[config.mk]
export PLATFORM = ihp-sg13g2
export DESIGN_NAME = sram_bank_ctrl
export DESIGN_NICKNAME = d
export VERILOG_FILES = /design/src/rtl/sram_ctrl_pkg.sv /design/src/rtl/bennett_phase_edge.sv /design/src/rtl/sram_bank_ctrl.sv
export SDC_FILE = /design/constraint.sdc
export NUM_CORES = 1
export LEC_CHECK = 0
export ABC_AREA = 1
export BUFFER_PORTS_ARGS = -buffer_cell sg13g2_buf_4
export CORE_ASPECT_RATIO = 0.8
export CORE_MARGIN = 35
export CORE_UTILIZATION = 30
export CTS_CLUSTER_DIAMETER = 100
export CTS_CLUSTER_SIZE = 5
export DETAILED_ROUTE_END_ITERATION = 8
export PLACE_DENSITY_LB_ADDON = 0.3
export SLEW_MARGIN = 0
export SYNTH_ARGS = -nofsm -noshare
export SYNTH_HDL_FRONTEND = slang
export SYNTH_HIERARCHICAL = 1
export SYNTH_SLANG_ARGS = --single-unit
[constraint.sdc]
create_clock -name clk -period 2.1 [get_ports clk]
set_clock_uncertainty 0.05 [all_clocks]
set_input_delay 0.21 -clock clk [delete_from_list [all_inputs] [get_ports clk]]
set_output_delay 0.21 -clock clk [all_outputs]
set_load 0.02 [all_outputs]
[src/rtl/sram_ctrl_pkg.sv]
// sram_ctrl_pkg: shared FSM state type and default geometry/phase constants for Bennett-phased SRAM control
package sram_ctrl_pkg;
  typedef enum logic [2:0] {IDLE, WAIT_ADDR, WAIT_DATA, WAIT_EN_ON, WAIT_EN_OFF, RESP} state_t;
  localparam int DEF_PHASES    = 10;
  localparam int DEF_ADDR_W    = 5;
  localparam int DEF_DATA_W    = 16;
  localparam int DEF_ADDR_PH   = 2;
  localparam int DEF_DATA_PH   = 4;
  localparam int DEF_RD_ON_PH  = 6;
  localparam int DEF_RD_OFF_PH = 8;
  localparam int DEF_WR_ON_PH  = 8;
  localparam int DEF_WR_OFF_PH = 9;
  localparam int DEF_SRCLK_PH  = 6;
endpackage

[src/rtl/bennett_phase_edge.sv]
// bennett_phase_edge: rising-edge detector for the Bennett phase vector in the clk domain
// Ports: clk, reset (sync, active-high), clkpos (phase vector in), rise (one-clk pulse per phase rise)
module bennett_phase_edge #(
  parameter int N = 10
) (
  input  logic         clk,
  input  logic         reset,
  input  logic [N-1:0] clkpos,
  output logic [N-1:0] rise
);
  logic [N-1:0] clkpos_q;
  always_ff @(posedge clk)
    clkpos_q <= reset ? '0 : clkpos;
  assign rise = clkpos & ~clkpos_q;
endmodule

[src/rtl/sram_bank_ctrl.sv]
// sram_bank_ctrl: single-outstanding request initiator that sequences sram_2port_bank accesses onto Bennett phases
// Ports: clk/reset; clkpos/Mclk from bennett_clock; req_* valid/ready request in; rsp_* completion out;
//        Addr_A/Addr_B/in_data/ReadEn/WriteEn/RegWrtBar/srclkneg/srclkpos to the bank; outA/outB from the bank
module sram_bank_ctrl
  import sram_ctrl_pkg::*;
#(
  parameter int PHASES    = DEF_PHASES,
  parameter int ADDR_W    = DEF_ADDR_W,
  parameter int DATA_W    = DEF_DATA_W,
  parameter int ADDR_PH   = DEF_ADDR_PH,
  parameter int DATA_PH   = DEF_DATA_PH,
  parameter int RD_ON_PH  = DEF_RD_ON_PH,
  parameter int RD_OFF_PH = DEF_RD_OFF_PH,
  parameter int WR_ON_PH  = DEF_WR_ON_PH,
  parameter int WR_OFF_PH = DEF_WR_OFF_PH
) (
  input  logic              clk,
  input  logic              reset,
  input  logic [PHASES-1:0] clkpos,
  input  logic              Mclk,
  input  logic              req_valid,
  output logic              req_ready,
  input  logic              req_we,
  input  logic [ADDR_W-1:0] req_addr_a,
  input  logic [ADDR_W-1:0] req_addr_b,
  input  logic [DATA_W-1:0] req_wdata,
  output logic              rsp_valid,
  output logic              rsp_we,
  output logic [DATA_W-1:0] rsp_data_a,
  output logic [DATA_W-1:0] rsp_data_b,
  output logic [ADDR_W-1:0] Addr_A,
  output logic [ADDR_W-1:0] Addr_B,
  output logic              ReadEn,
  output logic              WriteEn,
  output logic [DATA_W-1:0] in_data,
  input  logic [DATA_W-1:0] outA,
  input  logic [DATA_W-1:0] outB,
  output logic              RegWrtBar,
  output logic              srclkneg,
  output logic              srclkpos
);
  logic [PHASES-1:0] rise;
  state_t            state;
  logic              lat_we;
  logic [ADDR_W-1:0] lat_a, lat_b;
  logic [DATA_W-1:0] lat_d;

  bennett_phase_edge #(.N(PHASES)) u_edge (
    .clk    (clk),
    .reset  (reset),
    .clkpos (clkpos),
    .rise   (rise)
  );

  assign RegWrtBar = ~clkpos[RD_ON_PH];
  assign srclkneg  = (Mclk ^ clkpos[DEF_SRCLK_PH]) & clkpos[DEF_SRCLK_PH];
  assign srclkpos  = ~srclkneg;

  // Acceptance happens in IDLE, so a rise[ADDR_PH] coinciding with acceptance is
  // never seen by WAIT_ADDR and the access starts on the next Bennett cycle.
  always_ff @(posedge clk) begin
    if (reset) begin
      state      <= IDLE;
      req_ready  <= 1'b1;
      rsp_valid  <= 1'b0;
      rsp_we     <= 1'b0;
      rsp_data_a <= '0;
      rsp_data_b <= '0;
      Addr_A     <= '0;
      Addr_B     <= '0;
      in_data    <= '0;
      ReadEn     <= 1'b0;
      WriteEn    <= 1'b0;
      lat_we     <= 1'b0;
      lat_a      <= '0;
      lat_b      <= '0;
      lat_d      <= '0;
    end else begin
      case (state)
        IDLE: if (req_valid) begin
          lat_we    <= req_we;
          lat_a     <= req_addr_a;
          lat_b     <= req_addr_b;
          lat_d     <= req_wdata;
          req_ready <= 1'b0;
          state     <= WAIT_ADDR;
        end
        WAIT_ADDR: if (rise[ADDR_PH]) begin
          Addr_A <= lat_a;
          Addr_B <= lat_b;
          state  <= WAIT_DATA;
        end
        WAIT_DATA: if (rise[DATA_PH]) begin
          if (lat_we) in_data <= lat_d;
          state <= WAIT_EN_ON;
        end
        WAIT_EN_ON: if (rise[lat_we ? WR_ON_PH : RD_ON_PH]) begin
          ReadEn  <= ~lat_we;
          WriteEn <= lat_we;
          state   <= WAIT_EN_OFF;
        end
        WAIT_EN_OFF: if (rise[lat_we ? WR_OFF_PH : RD_OFF_PH]) begin
          ReadEn    <= 1'b0;
          WriteEn   <= 1'b0;
          if (!lat_we) begin
            rsp_data_a <= outA;
            rsp_data_b <= outB;
          end
          rsp_we    <= lat_we;
          rsp_valid <= 1'b1;
          state     <= RESP;
        end
        RESP: begin
          rsp_valid <= 1'b0;
          req_ready <= 1'b1;
          state     <= IDLE;
        end
        default: state <= IDLE;
      endcase
    end
  end
endmodule

; ---- After elaboration in Yosys (flattened, before gate mapping)
; Cells that the tools add are included.
[op_classes]
n_addsub = 0
n_mul = 0
div = 0
order_cmp = 2
eq_ne = 10
shift = 0
muxes = 23
n_bitwise = 7
n_reduce_logical = 13
[op_table]
columns = operator, n
row1 = 3-bit 2-to-1 mux, 5
row2 = 3-bit one-hot mux with 5 select lines, 1
row3 = 10-bit bitwise AND, 1
row4 = "4-bit by 5-bit less-than comparator with 1-bit output, second input constant", 2
row5 = 1-bit 2-to-1 mux, 10
row6 = "2-bit != test, second input constant", 5
row7 = 10-bit inverter, 1
row8 = 2-bit AND reduction, 5
row9 = 3-bit AND reduction, 3
row10 = 1-bit binary-select mux with 4-bit select, 2
row11 = 1-bit one-hot mux with 2 select lines, 4
row12 = "3-bit by 2-bit equality test with 1-bit output, second input constant", 2
row13 = "3-bit equality test, second input constant", 2
row14 = 2-bit nonzero test, 3
row15 = 5-bit AND reduction, 1
row16 = 4-bit 2-to-1 mux, 1
row17 = "3-bit by 1-bit equality test with 1-bit output, second input constant", 1
row18 = 3-bit logical NOT, 1
row19 = 1-bit inverter, 3
row20 = 1-bit bitwise AND, 1
row21 = 1-bit XOR, 1
[word_totals]
regBits = 103
latch_bits = 0
ram_bits = 0
rom_bits = 0
output_inout_bits = 66
wordCells = 71
mem_count = 0

; ---- Logic depth before layout (Yosys ltp)
; Gate-level depths: netlist (run 1).
[logic_depth]
ltp_word = 7
depth_mapped = 9
mapped_depth_nobuf = 9

; ---- Modules after synthesis
; Netlist (run 1), hierarchy kept.
[by_module_without_submodules]
columns = module, instances, cells_per_inst, area_per_inst_um2, seq_area_each_um2
row1 = sram_bank_ctrl, 1, 444, 7322.9, 4556.0
row2 = bennett_phase_edge, 1, 42, 778.4, 489.9

; ---- Worst setup path before layout (run 1)
; Ideal clock, no wire load.
[synth_timing]
kind = input to register
start = in clkpos[8]
end = reg state[0]
setup_time_ps = 121
arrival_time_ps = 856
setup_slack_ps = 1073
cell_stages = 9
path_buffers = 0
cell_sequence = inv_1 -> nor2_1 -> inv_1 -> o21ai_1 -> nor2_1 -> nor2_2 -> nand2_1 -> nand2_1 -> nor2b_1
[synth_via]
elab_chain_len = 6
word_cells_on_any_way = 10
[synth_lines]
columns = element, line_no
row1 = "start, declared", sram_bank_ctrl.sv:19  ; input logic [PHASES-1:0] clkpos,
row2 = 10-bit bitwise AND (*), bennett_phase_edge.sv:14  ; assign rise = clkpos & ~clkpos_q;
row3 = net rise[8], sram_bank_ctrl.sv:42  ; logic [PHASES-1:0] rise;
row4 = "1-bit binary-select mux with 4-bit select, on equally long branches", "sram_bank_ctrl.sv:97, sram_bank_ctrl.sv:102"
row5 = "1-bit 2-to-1 mux, on equally long branches (2 in a row)", "sram_bank_ctrl.sv:97, sram_bank_ctrl.sv:102"
row6 = 2-bit != test (no line), -
row7 = 5-bit AND reduction (no line) (*), -
row8 = "end signal, assigned", sram_bank_ctrl.sv:95  ; state <= WAIT_EN_ON;
row9 = "end signal, assigned", sram_bank_ctrl.sv:100  ; state <= WAIT_EN_OFF;
row10 = "end signal, assigned", sram_bank_ctrl.sv:111  ; state <= RESP;
row11 = "end, declared", sram_bank_ctrl.sv:43  ; state_t state;
; Mark *: on every way through the listed nets, which the timed path passes. The rest lies on a longest branch. The select of a mux whose other input is x is not followed.
; A chain may end at the register's enable or synchronous reset.

; ---- Worst setup path in the final report (run 1)
[layout_timing]
start = reg state[0]
end = reg rsp_data_a[5]
[layout_via]
elab_chain_len = 2
[layout_lines]
columns = element, line_no
row1 = "start signal, assigned", sram_bank_ctrl.sv:63  ; state <= IDLE;
row2 = "start signal, assigned", sram_bank_ctrl.sv:86  ; state <= WAIT_ADDR;
row3 = "start signal, assigned", sram_bank_ctrl.sv:91  ; state <= WAIT_DATA;
row4 = 3-bit equality test, sram_bank_ctrl.sv:79  ; case (state)
row5 = 3-bit AND reduction (no line), -
row6 = "end signal, assigned", sram_bank_ctrl.sv:106  ; rsp_data_a <= outA;
row7 = "end, declared", sram_bank_ctrl.sv:29  ; output logic [DATA_W-1:0] rsp_data_a,
; No other way between the ends.

==> results of run 1 <==
[registers in the layout, summed over array words and instances, names as in the netlist]
name	count
rsp_valid	1
state	3
ReadEn	1
u_edge/clkpos_q	5
rsp_we	1
lat_we	1
rsp_data_a	16
rsp_data_b	16
WriteEn	1
Addr_A	5
in_data	16
Addr_B	5
lat_d	16
lat_b	5
req_ready	1
lat_a	5
[stage by stage]
stage,cell area (µm²),instances,setup WS (ns),util
2_1_floorplan,8440,562,1.07,-
3_3_place_gp,10400,711,0.589,0.416
3_5_place_dp,10400,711,0.540,0.416
4_1_cts,11300,742,0.550,0.449
5_1_grt,11300,742,0.427,0.449
6_report,11300,742,0.587,0.449
[power breakdown]
group          switching (W)  internal, W
Combinational       0.000423     0.000324
Sequential          0.000101      0.00290
Clock               0.000581      0.00116
[layout by cell type (no fill, tap or decap)]
master    instances
inv_1           114
dfrbpq_1         98
buf_8             1
o21ai_1          86
nand2_2           1
a21oi_1          91
nor2_1           15
nand2_1          19
nand2b_1          2
buf_16           16
buf_1            39
nand3_1          10
buf_4           135
nor2_2            7
buf_2             4
nor2b_1           4
nor3_1            2
tiehi            98
[final cells by class]
type                       instances  share of cell area
clock buffer                      17              0.0665
inverter                         100              0.0483
clock inverter                    14             0.00677
multi-input combinational        237               0.187
timing repair buffer             178               0.202
tie                               98              0.0631
sequential                        98               0.426
[how the worst max path moves through the flow]
stage	endpoint	cells after the start
3_5_place_dp	rsp_data_a[9]	8
2_1_floorplan	state[0]	9
4_1_cts	rsp_data_a[9]	8
6_report	rsp_data_a[5]	8
3_3_place_gp	rsp_data_a[10]	8
5_1_grt	rsp_data_a[10]	8
[per-layer routing]
layer | track usage | wire length (µm)
Metal2 | 0.101 | 8860
Metal3 | 0.0858 | 9360
Metal4 | 0 | 52
Metal5 | 0 | 0
[worst max-delay path, stage by stage, from the launching register on]
cell and delay, ns:
dfrbpq_1 0.23, nor2_2 0.12, nand2_2 0.10, inv_1 0.08
nand3_1 0.31, buf_2 0.20, buf_1 0.15, o21ai_1 0.11
a21oi_1 0.05
==> flow_summary.yaml, run 1 <==
detailed_routing:
  vias: 3590
  routed_via_density: 4.84
  drt_iter0_markers: 134
  drt_pass1_iterations: 4
  wirelength_um: 18300
  drc: 0
  drtAntennaViolNets: 0
  wire_per_inst_um: 24.6
floorplan:
  fp.dieH_um: 214
  start_util: 0.308
  io_pins: 139
  dieArea_um2: 53300
  taps: 0
  die_w_um: 250
  coreArea_um2: 25100
  core.rowCount: 37
worst_hold_path:
  hold_class: "in2reg"
  min-delay-start: "clkpos[9]"
  whs_endpoint: "u_edge/clkpos_q[9]"
  min_delay_path_depth: 3
power:
  power_w: 0.00549
  p_leak_nw: 937
  power_per_cell_area_nw_per_um2: 487
  peakVddDrop_uv: 14100
clocking:
  numCtsBuffers: 17
  root_buffer: "buf_8"
  cts_sinks: 98
  cts_tree: "built"
  htree_levels: 4
  hold_buffers: 0
  cts_buffer_depth: 2
  clkTransAtPathRegs_ns: 0.03
  cts_resized: 0
  cts_setup_buffers: 0
  clk_latency_ns: 0.30
layout:
  fillers: 1539
  antenna_cells: 0
  multi_input_area_um2: 2100
  area_delta_synth_final_pct: 45.6
  layout.nets: 803
  regArea_um2: 4800
  drive_above_1_share: 0.221
sta:
  worst_slew_pin_slew_ns: 0.359
  hold_slack_ns: 0.0291
  drv_fanout: 1
  timing.final.crit_period_ns: 1.51
  period_share: 0.721
  tns_ns: 0
  setup_viol: 0
  final_max_slew_viol_count: 0
  hold_viol_final: 0
  slew_headroom: 0.857
  fmax_mhz: 661
  rsz0062_at_grt: "false"
placed_design:
  portBuffers: 133
  place_hpwl_um: 15300
  gp_congestion: 0.573
setup_path:
  arrival_ns: 1.64
  end_kind: "flop"
  r2r_slack_ns: 0.59
  worstPathRequired_ns: 2.22
  cp-start-kind: "flop"
  startpoint: "state[0]"
  crit_type: "reg2reg"
  regToRegEndpoint: "rsp_data_a[5]"
  crit_fanout: 8
  worstRegToRegCells: 8
  reg2reg_from: "state[0]"
grt:
  antenna_found_initial: 0
  grt_max_degree: 17
  grt_pass1_vias: 3852
  grt_pass1_wl_um: 27200
  overflow: 0
  grt_usage: 0.0463
yosys:
  synth_warnings: 4
  synthCells: 466
  synth_area_um2: 7740
  avgSynthCellArea_um2: 16.6
status:
  outcome: "complete, but fails checks"
  violations: "max-fanout violations"
job:
  max-cap-violations: 0
Power figures use the tool's default switching activity.
==> run 2, diff against run 1 <==
- clock period: 2.1 -> 1.2 ns (I/O delays scaled with it)
==> run 2 against run 1 <==
- the run still ends with max-fanout violations unresolved
- maximum frequency rose by 31%
- hold slack got worse by 0.018 ns
- critical path depth rose by 1
- power rose by 80%
- sequential power rose by 75%
- global-route usage rose by 0.45 points
- via count rose by 9.9%
- largest cell class unchanged
- highest routed layer unchanged
==> flow_summary.yaml, run 2 (synthesized netlist as in run 1, its figures left out) <==
layout:
  final_design_area_no_fill_um2: 12600
  final_common_cell: "buf_4"
  regArea_um2: 4810
  fillers: 1400
  final_cells: 820
  drive_above_1_share: 0.229
  antenna_cells: 0
  multi_input_area_um2: 2130
  area_delta_synth_final_pct: 62.4
  final_cell_mix: "140 x buf_4, 113 x inv_1, 98 x tiehi"
  layout.nets: 881
detailed_routing:
  drtAntennaViolNets: 0
  drc: 0
  drt_iter0_markers: 108
  vias: 3944
  wirelength_um: 20300
  routed_via_density: 4.81
  wire_per_inst_um: 24.8
  drt_pass1_iterations: 4
placed_design:
  place_hpwl_um: 15900
  gp_congestion: 0.573
  portBuffers: 133
  place_area_um2: 10700
  pre_cts_ws_ns: -0.0375
  place_inst: 725
grt:
  antenna_found_initial: 0
  grt_pass1_vias: 4240
  grt_max_degree: 17
  grt_pass1_wl_um: 30000
  grt_usage: 0.0509
  overflow: 0
floorplan:
  die_w_um: 250
  start_util: 0.308
  core.rowCount: 37
  taps: 0
  io_pins: 139
  fp.dieH_um: 214
  coreArea_um2: 25100
  dieArea_um2: 53300
clocking:
  cts_tree: "built"
  cts_buffer_depth: 2
  numCtsBuffers: 17
  root_buffer: "buf_8"
  clk_latency_ns: 0.29
  clkTransAtPathRegs_ns: 0.03
  cts_sinks: 98
  htree_levels: 4
setup_path:
  crit_type: "reg2reg"
  arrival_ns: 1.28
  crit_top_cell: "buf_8"
  max_stage_delay_ns: 0.19
  worstPathRequired_ns: 1.33
  cp-start-kind: "flop"
  crit_fanout: 8
  r2r_slack_ns: 0.05
  end_kind: "flop"
  cpMaxStageDelayCell: "dfrbpq_2"
  crit_buf_inv: 4
  cpLargestDelayFamily: "buffers and inverters"
  crit_chain: "nor2_2 -> nand2_2 -> inv_2 -> nand3_1 -> buf_8 -> buf_8 -> buf_8 -> o21ai_1 -> a21oi_1"
sta:
  timing.final.crit_period_ns: 1.15
  hold_viol_final: 0
  setup_viol: 0
  worst_slack_ns: 0.0484
  fmax_mhz: 868
  tns_ns: 0
  drv_fanout: 1
  final_max_slew_viol_count: 0
  period_share: 0.960
  slew_headroom: 0.912
  worst_slew_pin_slew_ns: 0.220
status:
  violations: "max-fanout violations"
  outcome: "complete, but fails checks"
power:
  peakVddDrop_uv: 12700
  p_leak_nw: 892
  power_w: 0.00986
  power_per_cell_area_nw_per_um2: 785
worst_hold_path:
  hold_class: "in2reg"
job:
  max-cap-violations: 0
[run 2: power by group]
group	switching [W]	internal, W	total (W)
combinational	0.000818	0.000744	0.00156
clock	0.00102	0.00203	0.00305
sequential	0.000168	0.00508	0.00525
total	0.00201	0.00785	0.00986
[run 2: metal layers]
layer,share of wire,vias up,wire length [µm],global-route usage
Metal5,0,-,0,0
Metal1,-,2168,-,-
Metal3,0.48,31,9790,0.0895
Metal4,0.0048,0,97,0
Metal2,0.51,1745,10400,0.117
[run 2: worst paths after layout]
kind | startpoint | to | depth (start not counted)
hold / removal | req_we | lat_we | 3
hold reg to reg | lat_d[2] | lat_d[2] | 2
setup / recovery | state[1] | rsp_data_a[9] | 9
setup reg to reg | state[1] | rsp_data_a[9] | 9
[run 2: layout make-up]
| class | instances | share of cell area |
|---|---|---|
| clock buffers | 17 | 0.0596 |
| multi-input cells | 237 | 0.169 |
| clock inverters | 14 | 0.00606 |
| inverters | 100 | 0.0435 |
| flip-flops and latches | 98 | 0.383 |
| repair buffers | 256 | 0.282 |
| tie cells | 98 | 0.0566 |
[run 2: worst min-delay path: stages]
cell	delay, ns
buf_4	0.06
o21ai_1	0.11
a21oi_1	0.04
[run 2: repair_timing]
| action | 4_1_cts | 5_1_grt |
|---|---|---|
| endpoints found under the hold margin | 62 | 0 |
| setup endpoints to repair | 12 | 22 |
| hold buffers | 62 | 0 |
| setup buffers | 1 | 1 |
| pin swaps | 1 | 6 |
| gates resized for setup | 0 | 12 |
[run 2: per-stage QoR]
| step | utilization | hold slack (ns) |
|---|---|---|
| 6_report | 0.500 | 0.0114 |
| 5_1_grt | 0.500 | 0.0261 |
| 2_1_floorplan | - | 0.123 |
| 3_3_place_gp | 0.425 | 0.226 |
| 4_1_cts | 0.498 | 0.00287 |
| 3_5_place_dp | 0.425 | 0.231 |
==> run 3, diff against run 2 <==
- ABC_AREA: 1 -> default
- CTS_CLUSTER_DIAMETER: 100 -> 60
==> run 3 against run 2 <==
- the run still ends with max-fanout violations unresolved
- highest routed layer unchanged
- critical path depth is 3 lower
- non-clock buffer count shrank 4
- power decreased by 17%
- maximum frequency increased by 1.5%
- critical path type unchanged
- global-route usage decreased by 0.075 points
- sequential power shrank 13%
- count of clock-buffer cells in the layout did not move
- synthesized cell count shrank 2.1%
- cell count is 2.1% lower
==> flow_summary.yaml, run 3 <==
job:
  max-cap-violations: 0
layout:
  area_delta_synth_final_pct: 57.8
  fillers: 1521
  final_common_cell: "nand2_1"
  layout.nets: 864
  final_cell_mix: "143 x nand2_1, 142 x buf_4, 98 x dfrbpq_1, 98 x tiehi, 65 x dlygate4sd3_1"
  utilization: 0.486
  antenna_cells: 0
  drive_above_1_share: 0.304
setup_path:
  worstRegToRegCells: 6
  worstPathRequired_ns: 1.33
  cpLargestDelayFamily: "simple AND/OR/NAND/NOR gates"
  end_kind: "flop"
  crit_chain: "nand2b_2 -> or4_2 -> buf_4 -> buf_2 -> nand2_1 -> a21oi_2"
  regToRegEndpoint: "rsp_data_a[6]"
  cp-start-kind: "flop"
  r2r_slack_ns: 0.06
  arrival_ns: 1.26
  crit_type: "reg2reg"
  max_stage_delay_ns: 0.23
  cpMaxStageDelayCell: "dfrbpq_1"
  crit_fanout: 8
  crit_buf_inv: 2
  reg2reg_from: "state[1]"
status:
  violations: "max-fanout violations"
  outcome: "complete, but fails checks"
sta:
  final_max_slew_viol_count: 0
  tns_ns: 0
  worst_slack_ns: 0.0650
  period_share: 0.946
  fmax_mhz: 881
  hold_viol_final: 0
  drv_fanout: 1
  setup_viol: 0
  worst_slew_pin_slew_ns: 0.263
  slew_headroom: 0.895
  rsz0062_at_grt: "false"
  timing.final.crit_period_ns: 1.14
placed_design:
  place_hpwl_um: 16500
  pre_cts_ws_ns: 0.000929
  portBuffers: 133
  gp_congestion: 0.551
floorplan:
  core.rowCount: 38
  coreArea_um2: 26400
  die_w_um: 254
  start_util: 0.308
  taps: 0
  io_pins: 139
  fp.dieH_um: 217
  dieArea_um2: 55200
clocking:
  cts_buffer_depth: 2
  cts_sinks: 98
  clk_latency_ns: 0.30
  numCtsBuffers: 17
  root_buffer: "buf_8"
  clkTransAtPathRegs_ns: 0.03
  cts_tree: "built"
  htree_levels: 4
grt:
  grt_max_degree: 17
  antenna_found_initial: 0
  grt_pass1_vias: 4350
  overflow: 0
  grt_usage: 0.0501
  grt_pass1_wl_um: 30900
detailed_routing:
  drt_pass1_iterations: 4
  wirelength_um: 20700
  routed_via_density: 4.86
  drtAntennaViolNets: 0
  drt_iter0_markers: 162
  wire_per_inst_um: 25.8
  vias: 3905
  drc: 0
yosys:
  synthCells: 456
  avgSynthCellArea_um2: 17.8
  synth_area_um2: 8140
  synth_warnings: 4
worst_hold_path:
  whs_endpoint: "WriteEn"
  min_delay_path_depth: 5
  hold_class: "in2reg"
  min-delay-start: "clkpos[8]"
power:
  peakVddDrop_uv: 37100
  p_leak_nw: 951
  power_per_cell_area_nw_per_um2: 639
-- run 3: metrics by stage --
stage / power, W / hold WS [ns] / instances / cell area [µm²]
floorplan: 0.00482 / 0.167 / 552 / 8830
global placement: 0.00505 / 0.231 / 705 / 10900
detailed placement: 0.00506 / 0.234 / 706 / 10900
CTS: 0.00830 / 0.110 / 802 / 12800
global route: 0.00849 / 0.139 / 803 / 12800
finish: 0.00820 / 0.125 / 803 / 12800
-- run 3: how the worst max path moves through the flow --
stage / start / to / slack [ns] / cells past startpoint
after global routing: state[1] / rsp_data_a[10] / 0.02 / 6
after global placement: clkpos[8] / rsp_data_b[3] / 0.01 / 8
after floorplan: state[1] / rsp_data_a[0] / 0.10 / 6
after CTS: state[1] / rsp_data_a[3] / 0.01 / 6
after detailed placement: clkpos[8] / rsp_data_a[10] / 0.0009 / 8
final: state[1] / rsp_data_a[6] / 0.06 / 6
-- run 3: area by class of cell --
class / instances / area [µm²] / area share
Clock buffer: 17 / 749 / 0.0584
Clock inverter: 14 / 76.2 / 0.00594
Inverter: 8 / 43.5 / 0.00339
Multi-Input combinational cell: 316 / 2920 / 0.228
Sequential cell: 98 / 4800 / 0.374
Tie cell: 98 / 711 / 0.0554
Timing Repair Buffer: 252 / 3530 / 0.275
-- run 3: timing repair --
item | in CTS | in global routing
hold endpoints to repair | 64 | 0
setup endpoints to repair | 0 | 12
setup buffers | 0 | 1
resized for setup | 0 | 1
hold buffers | 65 | 0
-- run 3: routing by layer --
metal / vias up / global-route usage / wire [µm]
Metal1: 2147 / - / -
Metal2: 1726 / 0.116 / 10900
Metal3: 32 / 0.0868 / 9660
Metal4: 0 / 0 / 119
Metal5: - / 0 / 0
-- run 3: worst reg2reg max path, stage delays in order (launching register included) --
cell      delay [ns]
dfrbpq_1        0.23
nand2b_2        0.15
or4_2           0.22
buf_4           0.11
buf_2           0.12
nand2_1         0.07
a21oi_2         0.06
-- run 3: power breakdown --
group / internal [W] / switching (W)
clock: 0.00203 / 0.00101
sequential: 0.00453 / 0.0000325
combinational: 0.000341 / 0.000257
